File: config.mk
export PLATFORM = ihp-sg13g2
export DESIGN_NAME = arith_nibble_sequencer
export DESIGN_NICKNAME = d
export VERILOG_FILES = /design/src/rtl/arith_nibble_sequencer.sv
export SDC_FILE = /design/constraint.sdc
export NUM_CORES = 1
export LEC_CHECK = 0
export BUFFER_PORTS_ARGS = -buffer_cell sg13g2_buf_2
export CAP_MARGIN = 20
export CORE_MARGIN = 25
export CORE_UTILIZATION = 45
export CTS_CLUSTER_DIAMETER = 60
export DETAILED_ROUTE_END_ITERATION = 10
export GPL_ROUTABILITY_DRIVEN = 1
export PLACE_DENSITY = 0.76
export SLEW_MARGIN = 30
export SYNTH_ARGS = -nofsm -noshare
export SYNTH_HDL_FRONTEND = slang
export SYNTH_SLANG_ARGS = --single-unit
File: constraint.sdc
create_clock -name clk -period 0.9 [get_ports clk]
set_input_delay 0.135 -clock clk [delete_from_list [all_inputs] [get_ports clk]]
set_output_delay 0.135 -clock clk [all_outputs]
set_load 0.005 [all_outputs]
File: src/rtl/arith_nibble_sequencer.sv
// arith_nibble_sequencer
// Control stage around an external 4-bit combinational arithmetic unit.
// A WIDTH-bit request is taken over a valid/ready handshake. Its operands
// are streamed to the unit one nibble per cycle, least significant nibble
// first, with the carry chained between nibbles. The collected result and
// its carry, zero and signed-overflow flags are returned over a second
// valid/ready handshake.
//
// Ports:
//   clk, rst_n             clock, asynchronous active-low reset
//   req_valid/req_ready    request handshake (ready only in IDLE)
//   req_op, req_x, req_y   operation code and operands
//   rsp_valid/rsp_ready    response handshake (valid only in DONE)
//   rsp_d, rsp_cout,       result, carry out (1 = no borrow for SUB/DEC),
//   rsp_zero, rsp_ovf      zero flag, signed overflow flag
//   au_x, au_y, au_cin,    nibble operands, carry in and operand select
//   au_s, au_a, au_b       driven to the arithmetic unit (a tied 0, b tied 1)
//   au_d, au_cout          nibble sum and carry from the arithmetic unit
module arith_nibble_sequencer #(
  parameter int WIDTH = 8
) (
  input  logic             clk,
  input  logic             rst_n,
  input  logic             req_valid,
  output logic             req_ready,
  input  logic [2:0]       req_op,
  input  logic [WIDTH-1:0] req_x,
  input  logic [WIDTH-1:0] req_y,
  output logic             rsp_valid,
  input  logic             rsp_ready,
  output logic [WIDTH-1:0] rsp_d,
  output logic             rsp_cout,
  output logic             rsp_zero,
  output logic             rsp_ovf,
  output logic [3:0]       au_x,
  output logic [3:0]       au_y,
  output logic             au_cin,
  output logic [1:0]       au_s,
  output logic             au_a,
  output logic             au_b,
  input  logic [3:0]       au_d,
  input  logic             au_cout
);

  localparam int NIB  = WIDTH / 4;
  localparam int IDXW = (NIB > 1) ? $clog2(NIB) : 1;

  typedef enum logic [1:0] {IDLE, RUN, DONE} state_t;

  state_t            state_q, state_d;
  logic [IDXW-1:0]   idx_q, idx_d;
  logic [1:0]        sel_q, sel_d;
  logic [WIDTH-1:0]  x_q, x_d;
  logic [WIDTH-1:0]  y_q, y_d;
  logic [WIDTH-1:0]  res_q, res_d;
  logic              chain_q, chain_d;
  logic              cf_q, cf_d;
  logic              cout_q, cout_d;
  logic              zero_q, zero_d;
  logic              ovf_q, ovf_d;

  logic [WIDTH-1:0]  assembled;
  logic              eff_y_msb;
  logic [1:0]        dec_sel;
  logic              dec_cin;

  assign req_ready = (state_q == IDLE);
  assign rsp_valid = (state_q == DONE);
  assign rsp_d     = res_q;
  assign rsp_cout  = cout_q;
  assign rsp_zero  = zero_q;
  assign rsp_ovf   = ovf_q;
  assign au_a      = 1'b0;
  assign au_b      = 1'b1;

  // Op code to operand select and initial carry; 110/111 behave as PASS.
  always_comb begin
    dec_sel = 2'b10;
    dec_cin = 1'b0;
    case (req_op)
      3'b000: begin dec_sel = 2'b00; dec_cin = 1'b0; end
      3'b001: begin dec_sel = 2'b00; dec_cin = cf_q; end
      3'b010: begin dec_sel = 2'b01; dec_cin = 1'b1; end
      3'b011: begin dec_sel = 2'b10; dec_cin = 1'b1; end
      3'b100: begin dec_sel = 2'b11; dec_cin = 1'b0; end
      default: begin dec_sel = 2'b10; dec_cin = 1'b0; end
    endcase
  end

  // Next-state logic, arithmetic unit drive and result assembly.
  always_comb begin
    state_d = state_q;
    idx_d   = idx_q;
    sel_d   = sel_q;
    x_d     = x_q;
    y_d     = y_q;
    res_d   = res_q;
    chain_d = chain_q;
    cf_d    = cf_q;
    cout_d  = cout_q;
    zero_d  = zero_q;
    ovf_d   = ovf_q;
    au_x    = 4'h0;
    au_y    = 4'h0;
    au_cin  = 1'b0;
    au_s    = 2'b00;

    // Result as it will look once the current nibble is written; the zero
    // flag must see the final nibble, which is not yet registered.
    assembled = res_q;
    assembled[{idx_q, 2'b00} +: 4] = au_d;

    eff_y_msb = 1'b0;

    case (state_q)
      IDLE: begin
        if (req_valid) begin
          sel_d   = dec_sel;
          chain_d = dec_cin;
          x_d     = req_x;
          y_d     = req_y;
          idx_d   = '0;
          state_d = RUN;
        end
      end
      RUN: begin
        au_x   = x_q[{idx_q, 2'b00} +: 4];
        au_y   = y_q[{idx_q, 2'b00} +: 4];
        au_cin = chain_q;
        au_s   = sel_q;
        res_d   = assembled;
        chain_d = au_cout;
        idx_d   = idx_q + IDXW'(1);
        if (idx_q == IDXW'(NIB - 1)) begin
          // Sign of the operand the unit actually added in the top nibble.
          case (sel_q)
            2'b00:   eff_y_msb = au_y[3];
            2'b01:   eff_y_msb = ~au_y[3];
            2'b10:   eff_y_msb = 1'b0;
            default: eff_y_msb = 1'b1;
          endcase
          state_d = DONE;
          idx_d   = '0;
          cout_d  = au_cout;
          cf_d    = au_cout;
          zero_d  = (assembled == '0);
          ovf_d   = (au_x[3] == eff_y_msb) && (au_d[3] != au_x[3]);
        end
      end
      DONE: begin
        if (rsp_ready) begin
          state_d = IDLE;
        end
      end
      default: state_d = IDLE;
    endcase
  end

  always_ff @(posedge clk or negedge rst_n) begin
    if (!rst_n) begin
      state_q <= IDLE;
      idx_q   <= '0;
      sel_q   <= 2'b00;
      x_q     <= '0;
      y_q     <= '0;
      res_q   <= '0;
      chain_q <= 1'b0;
      cf_q    <= 1'b0;
      cout_q  <= 1'b0;
      zero_q  <= 1'b0;
      ovf_q   <= 1'b0;
    end else begin
      state_q <= state_d;
      idx_q   <= idx_d;
      sel_q   <= sel_d;
      x_q     <= x_d;
      y_q     <= y_d;
      res_q   <= res_d;
      chain_q <= chain_d;
      cf_q    <= cf_d;
      cout_q  <= cout_d;
      zero_q  <= zero_d;
      ovf_q   <= ovf_d;
    end
  end

endmodule
### Word level (Yosys, flattened, before mapping)

Cells that the tools add are included.
Widths: inputs -> output; s select.

| word-level totals | value |
|---|---|
| input port bits | 28 |
| logic and storage cells | 61 |
| output and inout bits | 26 |
| flip-flop bits (word level) | 33 |

| cells by class | value |
|---|---|
| bitwise gates (word level) | 1 |
| mux-type cells | 19 |
| add/subtract/negate cells | 2 |
| shifts and indexed selects | 4 |
| equality and inequality tests | 13 |
| reduce and logical (&&, ||, !) cells | 12 |

Operators by type and width:

| operator | count |
|---|---|
| $shiftx 8x4->4 | 2 |
| $pmux 2 s3 | 2 |
| $bwmux 8 | 1 |
| $logic_not 8->1 | 1 |
| $mux 2 | 4 |
| $mux 4 | 2 |
| $shift 4x5->8 const A | 1 |
| $shiftx 4x5->8 | 1 |
| $eq 3x2->1 const B | 2 |
| $mux 1 | 6 |
| $pmux 1 s2 | 3 |
| $reduce_and 2->1 | 3 |
| $neg 3->5 | 1 |
| $eq 2x1->1 const B | 2 |
| $eq 2x2->1 const B | 2 |
| $logic_not 2->1 | 2 |
| $ne 2x2->1 const B | 2 |
| $reduce_or 2->1 | 2 |
| $eq 3x1->1 const B | 1 |
| $eq 3x3->1 const B | 1 |
| $logic_not 3->1 | 1 |
| $pmux 1 s3 | 1 |
| $reduce_and 3->1 | 1 |
| $ne 2x1->1 const B | 1 |
| 6 further kinds | 6 |

### Logic depth before layout (Yosys ltp)

Gate-level depths: netlist of run 1.

| depth | value |
|---|---|
| depth in word-level cells | 7 |
| gate-level depth with buffers | 5 |
| gate-level depth less buffers | 4 |

### Least setup slack after synthesis of run 1

Ideal clock, no wire load.

| path | value |
|---|---|
| kind | reg2reg |
| start | reg state_q[0] |
| end | reg res_q[3] (netlist: rsp_d[3]) |
| cell stages (with the launch flop) | 5 |
| clock period less this slack | 945 ps |
| data arrival time | 824 ps |
| slack | -45 ps |
| setup time | 122 ps |
| cells stage by stage | dfrbpq_1 nor2b_2 nor2b_2 buf_8 mux2_1 |

| on the way | value |
|---|---|
| cells in the longest elaborated chain, start to end | 1 |

RTL lines:

| what | RTL line | text |
|---|---|---|
| start, declared | 50 | `state_t state_q, state_d;` |
| start signal, assigned | 173 | `state_q <= state_d;` |
| $eq 2x1->1 | 115 | `case (state_q)` |
| end signal, assigned | 178 | `res_q <= res_d;` |
| end, declared | 55 | `logic [WIDTH-1:0] res_q, res_d;` |

No other way between the ends.
A chain may end at the register's enable or synchronous reset.

### Final worst setup path of run 1

| path | value |
|---|---|
| start | reg state_q[0] |
| end | out au_x[2] |

| on the way | value |
|---|---|
| cells in the longest elaborated chain, start to end | 2 |

RTL lines:

| what | RTL line | text |
|---|---|---|
| $eq 2x1->1 | 115 |  |
| $mux 4 | 115 |  |
| end, declared | 35 | `output logic [3:0] au_x,` |

No other way between the ends.

==> results.json, run 1 <==
{
  "n_tap_cell": 0,
  "violations": "setup timing",
  "finalCritPeriodShare_pct": 121,
  "post-route-min-period_ns": 1.09,
  "core_sq_um": 5840,
  "hpwl_um": 4680,
  "rsz0062_at_grt": "true",
  "p_leak_nw": 167,
  "required_ns": 0.76,
  "numCtsBuffers": 9,
  "avgSynthCellArea_sq_um": 21.2,
  "synth_ff_type": "dfrbpq_1",
  "fin_cells": 214,
  "tightest_slew_ns": 0.239,
  "critPathMostFrequentCell": "nor2b_2",
  "ant_nets": 0,
  "cts_hold_buf": 0,
  "drc": 0,
  "cts.htree.levels": 3,
  "start_util_pct": 46.8,
  "drv_fanout": 0,
  "drt_iter0_drc": 48,
  "final_layout_size_suffix_gt1_share_pct": 40.7,
  "crit_type": "reg -> out",
  "cp-startpoint": "state_q[0]$_DFFE_PN0P_",
  "start_kind": "flop",
  "power_density_nw_per_um2": 1650,
  "slowest_stage": "dfrbpq_2",
  "cpLargestDelayFamily": "simple AND/OR/NAND/NOR gates",
  "route.vias.total": 1199,
  "avgRoutedWirePerCell_um": 28.1,
  "grt.total_usage_pct": 5.07,
  "clk_latency_ns": 0.22,
  "grt_pass1_vias": 1271,
  "synth.net_count": 157,
  "dieArea_sq_um": 16400,
  "num_io_pins": 54,
  "crit_path_end_kind": "output port",
  "p_total_mw": 6.00,
  "antenna_cells": 0,
  "finalHoldViolCount": 0,
  "routed_wl_um": 6020,
  "ff_latch_area_sq_um": 1620,
  "multiInputGateArea_sq_um": 994,
  "yosys.area.top_type_share_pct": 59.2,
  "fin_util_pct": 62.1,
  "setup_viol": 33,
  "synth_seq_cells": 33,
  "ff2ff_setup_slack_ns": -0.11,
  "worstPathArrival_ns": 0.96,
  "synth_warnings": 1,
  "vdd_drop_max_uv": 10100,
  "hp-class": "in -> reg",
  "cap_violations": 0,
  "final_max_slew_viol_count": 0,
  "row_count": 20,
  "gp_routability_congestion": 0.528,
  "fp.dieH_um": 128,
  "reg2reg_from": "state_q[1]$_DFFE_PN0P_",
  "cts_tree": "done",
  "clkSlewWorstSetupHoldPaths_ns": 0.04,
  "synthesis.area_sq_um": 2730,
  "fin_skew_ns": 0.00530,
  "grt_pass1_wl_um": 8790,
  "vias_per_cell": 5.60,
  "drt_pass1_iterations": 4,
  "synth_top_area_cell": "dfrbpq_1",
  "clock_path_buffers": 2,
  "fmax_mhz": 916,
  "synth.top_cells.by_area": "dfrbpq_1 59%, mux2_1 16%, a22oi_1 3.2%",
  "cts_sinks": 33,
  "yosys.cell_types.count": 26,
  "io_buffers": 51,
  "grt_max_degree": 9,
  "worst-path-buf-inv": 3,
  "netlist_instances": 129,
  "status": "complete, but fails checks",
  "fin_area_sq_um": 3630,
  "die_x_um": 128,
  "gr-total-overflow": 0,
  "place_inst": 190,
  "relSlewSlack_pct": 90.5,
  "grt_antenna_before_repair": 0,
  "nets": 237,
  "seq_area_frac_synth_pct": 59.2,
  "fillers": 295,
  "crit_fanout": 4,
  "setup_slack_ns": -0.192,
  "hp-start": "req_x[7]",
  "placed_area_sq_um": 3270,
  "areaGrowthSynthToFinish_pct": 32.9,
  "slowest_delay_ns": 0.19,
  "path_cells": "nor2b_2 > nor2b_2 > buf_8 > a22oi_1 > inv_1 > buf_2",
  "cts_root_buffer": "buf_4"
}
[worst register-to-register path, delay by kind of cell, from the launching register on]
family	cells	stage delay (ns)
buffers and inverters	3	0.29
DFF	1	0.20
and+or+nand+nor	2	0.26
muxes	1	0.16
[final cells by class]
class	count	share of cell area [%]
clock buffer	9	3.60
clock inverter	7	1.05
inverter	11	1.65
multi-input combinational	76	27.4
sequential	33	44.7
tie	2	0.400
timing repair buffer	76	21.2
[cell families after synthesis]
kind of cell | synth area share, %
other cells | 0.531
simple gates | 11.0
buf+inv | 4.91
xor+xnor | 0.531
compound gates | 6.50
flops | 59.2
mux | 17.4
[what timing repair did]
action / in CTS / in global routing
setup buffers: 6 / 4
endpoints found under the setup margin: 12 / 31
pin swaps: 6 / 2
resized for setup: 7 / 15
[per-layer routing]
layer   wire [um]  share of wire [%]  up-vias  global-route usage, %
Metal1          -                  -      634                      -
Metal2       3410                 57      549                   13.2
Metal3       2540                 42       16                   7.76
Metal4         68                1.1        0                      0
Metal5          0                  0        -                      0
[cell usage in the layout, fill, tap and decap left out, drive strengths merged]
cell    instances
buf            85
dfrbpq         33
mux2           26
inv            18
a22oi           8
and2            6
o21ai           5
a21oi           5
nand2           4
nor2            4
nor2b           3
nand2b          3
nand3b          3
nor4            3
nor3            2
nand3           1
and3            1
or2             1
xor2            1
tielo           1
tiehi           1
[cells in the mapped netlist, drive strengths merged, types with 2 or more instances]
library cell / n
a21oi: 5
a22oi: 8
and2: 6
buf: 7
dfrbpq: 33
inv: 11
mux2: 26
nand2: 4
nand2b: 3
nand3b: 3
nor2: 4
nor2b: 3
nor3: 2
nor4: 3
o21ai: 5
[flip-flops by register name, summed over array words and instances, names as in the netlist]
name and cells:
chain_q 1, idx_q 1, rsp_cout 1, rsp_d 8, rsp_ovf 1, rsp_zero 1, sel_q 2, state_q 2
x_q 8, y_q 8
[path summary, 6_finish.rpt]
path / endpoint / cells after the start
setup / recovery: au_x[2] / 6
hold / removal: x_q[7]$_DFFE_PN0P_ / 3
setup reg to reg: y_q[6]$_DFFE_PN0P_ / 6
hold reg to reg: rsp_zero$_DFFE_PN0P_ / 2
max in group asynchronous: rsp_d[5]$_DFFE_PN0P_ / 2
min in group asynchronous: rsp_zero$_DFFE_PN0P_ / 1
[power breakdown]
group	internal (mW)	total, mW	switching [mW]
combinational	1.27	2.04	0.775
sequential	2.94	3.21	0.265
clock	0.389	0.757	0.368
total	4.60	6.00	1.41
[metrics by stage]
stage | hold WS, ns | setup WS, ns | TNS, ns
2_1_floorplan | 0.231 | -0.00577 | -0.0115
3_3_place_gp | 0.294 | 0.0456 | 0
3_5_place_dp | 0.294 | 0.00802 | 0
4_1_cts | 0.0717 | -0.178 | -1.48
5_1_grt | 0.0641 | -0.271 | -5.55
6_report | 0.0774 | -0.192 | -3.46
(Power assumes the default switching activity.)
==> inputs of run 2 (changes only) <==
- PLACE_DENSITY: 0.76 -> 0.78
==> results.json, run 2 (synthesis gave the netlist of run 1 again) <==
{
  "path_cells": "nor2b_2 > nor2b_2 > buf_2 > a22oi_1 > inv_1 > buf_2",
  "routed_wl_um": 6080,
  "required_ns": 0.76,
  "cts.htree.levels": 3,
  "hold_ws_ns": 0.0799,
  "switchingPower_mw": 1.43,
  "grt_pass1_wl_um": 9020,
  "grt.total_usage_pct": 5.23,
  "tightest_slew_ns": 0.217,
  "setup_viol": 21,
  "vias_per_cell": 5.70,
  "r2r-end": "rsp_d[0]$_DFFE_PN0P_",
  "clkSlewWorstSetupHoldPaths_ns": 0.04,
  "worstPathArrival_ns": 0.99,
  "grt_antenna_before_repair": 0,
  "placed_area_sq_um": 3270,
  "wirelength_metal2_um": 3430,
  "cts_sinks": 33,
  "holdPathEnd": "x_q[7]$_DFFE_PN0P_",
  "cpLargestDelayFamily": "simple AND/OR/NAND/NOR gates",
  "areaGrowthSynthToFinish_pct": 33.5,
  "drt_iter0_drc": 65,
  "gr-total-overflow": 0,
  "finalHoldViolCount": 0,
  "gp_routability_congestion": 0.533,
  "final_layout_size_suffix_gt1_share_pct": 40.7,
  "grt_pass1_vias": 1302,
  "start_kind": "flop",
  "cap_violations": 0,
  "fp.dieH_um": 128,
  "fillers": 299,
  "reg2reg_from": "state_q[0]$_DFFE_PN0P_",
  "start_util_pct": 46.8,
  "finalCritPeriodShare_pct": 125,
  "p_int_mw": 4.62,
  "fin_skew_ns": 0.00288,
  "fmax_mhz": 890,
  "fin_tns_setup_ns": -2.03,
  "vdd_drop_max_uv": 10300,
  "clock_path_buffers": 2,
  "slowest_delay_ns": 0.19,
  "antenna_cells": 0,
  "hp-start": "req_x[7]",
  "violations": "setup timing",
  "dieArea_sq_um": 16400,
  "num_io_pins": 54,
  "relSlewSlack_pct": 91.3,
  "min_path_cells": 3,
  "setup_slack_ns": -0.223,
  "crit_fanout": 3,
  "ant_nets": 0,
  "io_buffers": 51,
  "clkPwrFrac_pct": 12.4,
  "cts_root_buffer": "buf_4",
  "fin_cells": 214,
  "crit_path_end_kind": "output port",
  "hpwl_um": 4660,
  "r2r_cells": 4,
  "layout_commonest_cell": "buf_2",
  "status": "complete, but fails checks",
  "core_sq_um": 5840,
  "die_x_um": 128,
  "drv_fanout": 0,
  "ff2ff_setup_slack_ns": -0.04,
  "combPwrFrac_pct": 34.6,
  "rsz0062_at_grt": "true",
  "numCtsBuffers": 9,
  "p_sw_share_pct": 23.6,
  "worst-path-buf-inv": 3,
  "power_density_nw_per_um2": 1660,
  "avgRoutedWirePerCell_um": 28.4,
  "clk_latency_ns": 0.22,
  "drc": 0,
  "pwr-share-seq_pct": 53.0,
  "crit_type": "reg -> out",
  "row_count": 20,
  "place_inst": 189,
  "route.vias.total": 1220,
  "n_tap_cell": 0,
  "wl_metal4_um": 135,
  "nets": 237,
  "drt_pass1_iterations": 4,
  "fin_area_sq_um": 3650,
  "hp-class": "in -> reg",
  "p_leak_nw": 164,
  "post-route-min-period_ns": 1.12,
  "cts_tree": "done",
  "grt_max_degree": 9,
  "wl_metal3_um": 2520,
  "final_max_slew_viol_count": 0,
  "mostFrequentLayoutCells": "55 x buf_2, 30 x dfrbpq_1, 23 x mux2_1, 18 x inv_1, 12 x buf_1",
  "slowest_stage": "dfrbpq_2"
}
==> run 2: worst min-delay path, delay by kind of cell <==
| kind | cells | cell delay, ns |
|---|---|---|
| AO/OA/AOI/OAI | 1 | 0.04 |
| buffers and inverters | 1 | 0.06 |
| AND/OR/NAND/NOR | 1 | 0.03 |
==> run 2: worst max path at each step <==
stage	startpoint	to	slack, ns	cells past startpoint
after floorplan	state_q[0]$_DFFE_PN0P_	rsp_d[3]$_DFFE_PN0P_	-0.006	4
after global placement	idx_q$_DFFE_PN0P_	rsp_d[6]$_DFFE_PN0P_	0.03	3
after detailed placement	state_q[0]$_DFFE_PN0P_	au_x[1]	-0.001	5
after CTS	state_q[0]$_DFFE_PN0P_	au_y[1]	-0.21	6
after global routing	state_q[0]$_DFFE_PN0P_	au_x[0]	-0.32	6
final	state_q[0]$_DFFE_PN0P_	au_y[0]	-0.22	6
==> run 2: through the flow <==
stage / power, mW / utilization, % / worst slack (ns)
2_1_floorplan: 4.21 / - / -0.00577
3_3_place_gp: 4.90 / 56.1 / 0.0312
3_5_place_dp: 4.97 / 56.1 / -0.00102
4_1_cts: 5.94 / 61.1 / -0.213
5_1_grt: 6.41 / 62.4 / -0.319
6_report: 6.05 / 62.4 / -0.223
==> run 2: layout make-up <==
| type | count | area (sq um) | share of cell area [%] |
|---|---|---|---|
| inverter | 11 | 59.9 | 1.64 |
| multi-input combinational | 76 | 992 | 27.2 |
| clock inverter | 7 | 38.1 | 1.04 |
| tie | 2 | 14.5 | 0.398 |
| timing repair buffer | 76 | 789 | 21.6 |
| sequential | 33 | 1620 | 44.5 |
| clock buffer | 9 | 131 | 3.58 |
==> run 2: power groups by stage <==
stage          sequential (mW)  combinational, mW  clock [mW]
2_1_floorplan             3.17               1.04           0
3_3_place_gp              3.19               1.71           0
3_5_place_dp              3.22               1.75           0
4_1_cts                   3.20               1.97       0.770
5_1_grt                   3.27               2.30       0.846
6_report                  3.21               2.09       0.748
==> run 2: layer usage <==
metal | part of all wire, % | vias up | GRT usage, %
Metal5 | 0 | - | 0
Metal4 | 2.2 | 0 | 0
Metal3 | 41 | 24 | 7.51
Metal2 | 56 | 563 | 14.2
Metal1 | - | 633 | -
==> run 2: repair_timing <==
action / CTS / global route
pin swaps: 9 / 3
gates resized for setup: 11 / 15
setup buffers: 9 / 4
gates cloned: 0 / 0
setup endpoints to repair: 17 / 35
hold buffers: 0 / 0
endpoints found under the hold margin: 0 / 0
==> inputs of run 3 (changes only) <==
- SKIP_CTS_REPAIR_TIMING: default -> 1
- TNS_END_PERCENT: default -> 20
==> results.json, run 3 (synthesis gave the netlist of run 1 again) <==
{
  "status": "complete, but fails checks",
  "violations": "setup timing",
  "setup_viol": 16,
  "r2r-end": "rsp_d[1]$_DFFE_PN0P_",
  "cts_tree": "done",
  "gr-total-overflow": 0,
  "reg2reg_from": "state_q[0]$_DFFE_PN0P_",
  "power_density_nw_per_um2": 1650,
  "finalHoldViolCount": 0,
  "fp.dieH_um": 128,
  "row_count": 20,
  "vdd_drop_max_uv": 20500,
  "route.vias.total": 1188,
  "gp_routability_congestion": 0.533,
  "io_buffers": 51,
  "crit_path_end_kind": "output port",
  "multiInputGateArea_sq_um": 973,
  "worstPathArrival_ns": 0.99,
  "vias_per_cell": 5.77,
  "tightest_slew_ns": 0.217,
  "die_x_um": 128,
  "post-route-min-period_ns": 1.12,
  "numCtsBuffers": 9,
  "final_layout_size_suffix_gt1_share_pct": 38.3,
  "layout_commonest_cell": "buf_2",
  "cpLargestDelayFamily": "simple AND/OR/NAND/NOR gates",
  "hp-start": "req_x[7]",
  "hpwl_um": 4660,
  "holdPathEnd": "x_q[7]$_DFFE_PN0P_",
  "grt_antenna_before_repair": 0,
  "rsz0062_at_grt": "true",
  "routed_wl_um": 5740,
  "fin_util_pct": 59.6,
  "grt_max_degree": 9,
  "ff_latch_area_sq_um": 1620,
  "clk_latency_ns": 0.22,
  "drt_iter0_drc": 56,
  "setup_slack_ns": -0.222,
  "drc": 0,
  "cts.htree.levels": 3,
  "drv_fanout": 0,
  "mostFrequentLayoutCells": "56 x buf_2, 30 x dfrbpq_1, 24 x mux2_1, 18 x inv_1",
  "antenna_cells": 0,
  "placed_area_sq_um": 3270,
  "r2r_cells": 4,
  "cts_sinks": 33,
  "clock_path_buffers": 2,
  "ant_nets": 0,
  "fillers": 312,
  "worst-path-buf-inv": 3,
  "fin_area_sq_um": 3480,
  "dp_slack_ns": -0.00102,
  "core_sq_um": 5840,
  "n_tap_cell": 0,
  "dieArea_sq_um": 16400,
  "relSlewSlack_pct": 91.3,
  "nets": 229,
  "crit_fanout": 3,
  "required_ns": 0.76,
  "start_util_pct": 46.8,
  "grt.total_usage_pct": 4.97,
  "p_leak_nw": 171,
  "min_path_cells": 3,
  "final_max_slew_viol_count": 0,
  "hp-class": "in -> reg",
  "fmax_mhz": 891,
  "cap_violations": 0,
  "start_kind": "flop",
  "grt_pass1_vias": 1261,
  "fin_skew_ns": 0.00371,
  "num_io_pins": 54,
  "path_cells": "nor2b_2 > nor2b_2 > buf_2 > a22oi_1 > inv_1 > buf_2",
  "ff2ff_setup_slack_ns": -0.03,
  "grt_pass1_wl_um": 8570,
  "slowest_delay_ns": 0.19,
  "cts_root_buffer": "buf_4",
  "clkSlewWorstSetupHoldPaths_ns": 0.04,
  "areaGrowthSynthToFinish_pct": 27.4,
  "slowest_stage": "dfrbpq_2",
  "drt_pass1_iterations": 4,
  "crit_type": "reg -> out",
  "avgRoutedWirePerCell_um": 27.8,
  "finalCritPeriodShare_pct": 125
}
run 3: power breakdown:
group	internal [mW]	switching, mW
Combinational	1.09	0.713
Clock	0.389	0.361
Sequential	2.94	0.262
run 3: area by class of cell:
class | instances | area share (%)
sequential | 33 | 46.6
timing repair buffer | 68 | 18.5
tie | 2 | 0.417
inverter | 11 | 1.72
clock inverter | 7 | 1.09
clock buffer | 9 | 3.75
multi-input combinational | 76 | 27.9
run 3: worst min-delay path, cell delays in order:
cell and delay (ns):
buf_2 0.06, nand2_1 0.03, o21ai_1 0.04
run 3: how the worst max path moves through the flow:
stage	to	slack (ns)	startpoint	cells after the start
after global placement	rsp_d[6]$_DFFE_PN0P_	0.03	idx_q$_DFFE_PN0P_	3
after global routing	au_x[0]	-0.29	state_q[0]$_DFFE_PN0P_	6
after CTS	au_x[1]	-0.24	state_q[0]$_DFFE_PN0P_	5
final	au_y[0]	-0.22	state_q[0]$_DFFE_PN0P_	6
after floorplan	rsp_d[3]$_DFFE_PN0P_	-0.006	state_q[0]$_DFFE_PN0P_	4
after detailed placement	au_x[1]	-0.001	state_q[0]$_DFFE_PN0P_	5
run 3: per-stage QoR:
stage | hold WS [ns] | setup TNS [ns] | power (mW) | cells
floorplan | 0.231 | -0.0115 | 4.21 | 129
global placement | 0.292 | 0 | 4.90 | 189
detailed placement | 0.291 | -0.00182 | 4.97 | 189
CTS | 0.0724 | -2.09 | 5.73 | 205
global route | 0.0681 | -3.05 | 6.11 | 206
finish | 0.0793 | -1.83 | 5.76 | 206
run 3: metal layers:
metal	vias up	wire, um	share of wire [%]	global-route usage (%)
Metal5	-	0	0	0
Metal4	0	174	3.0	0
Metal3	24	2430	42	7.31
Metal2	550	3130	55	13.3
Metal1	614	-	-	-
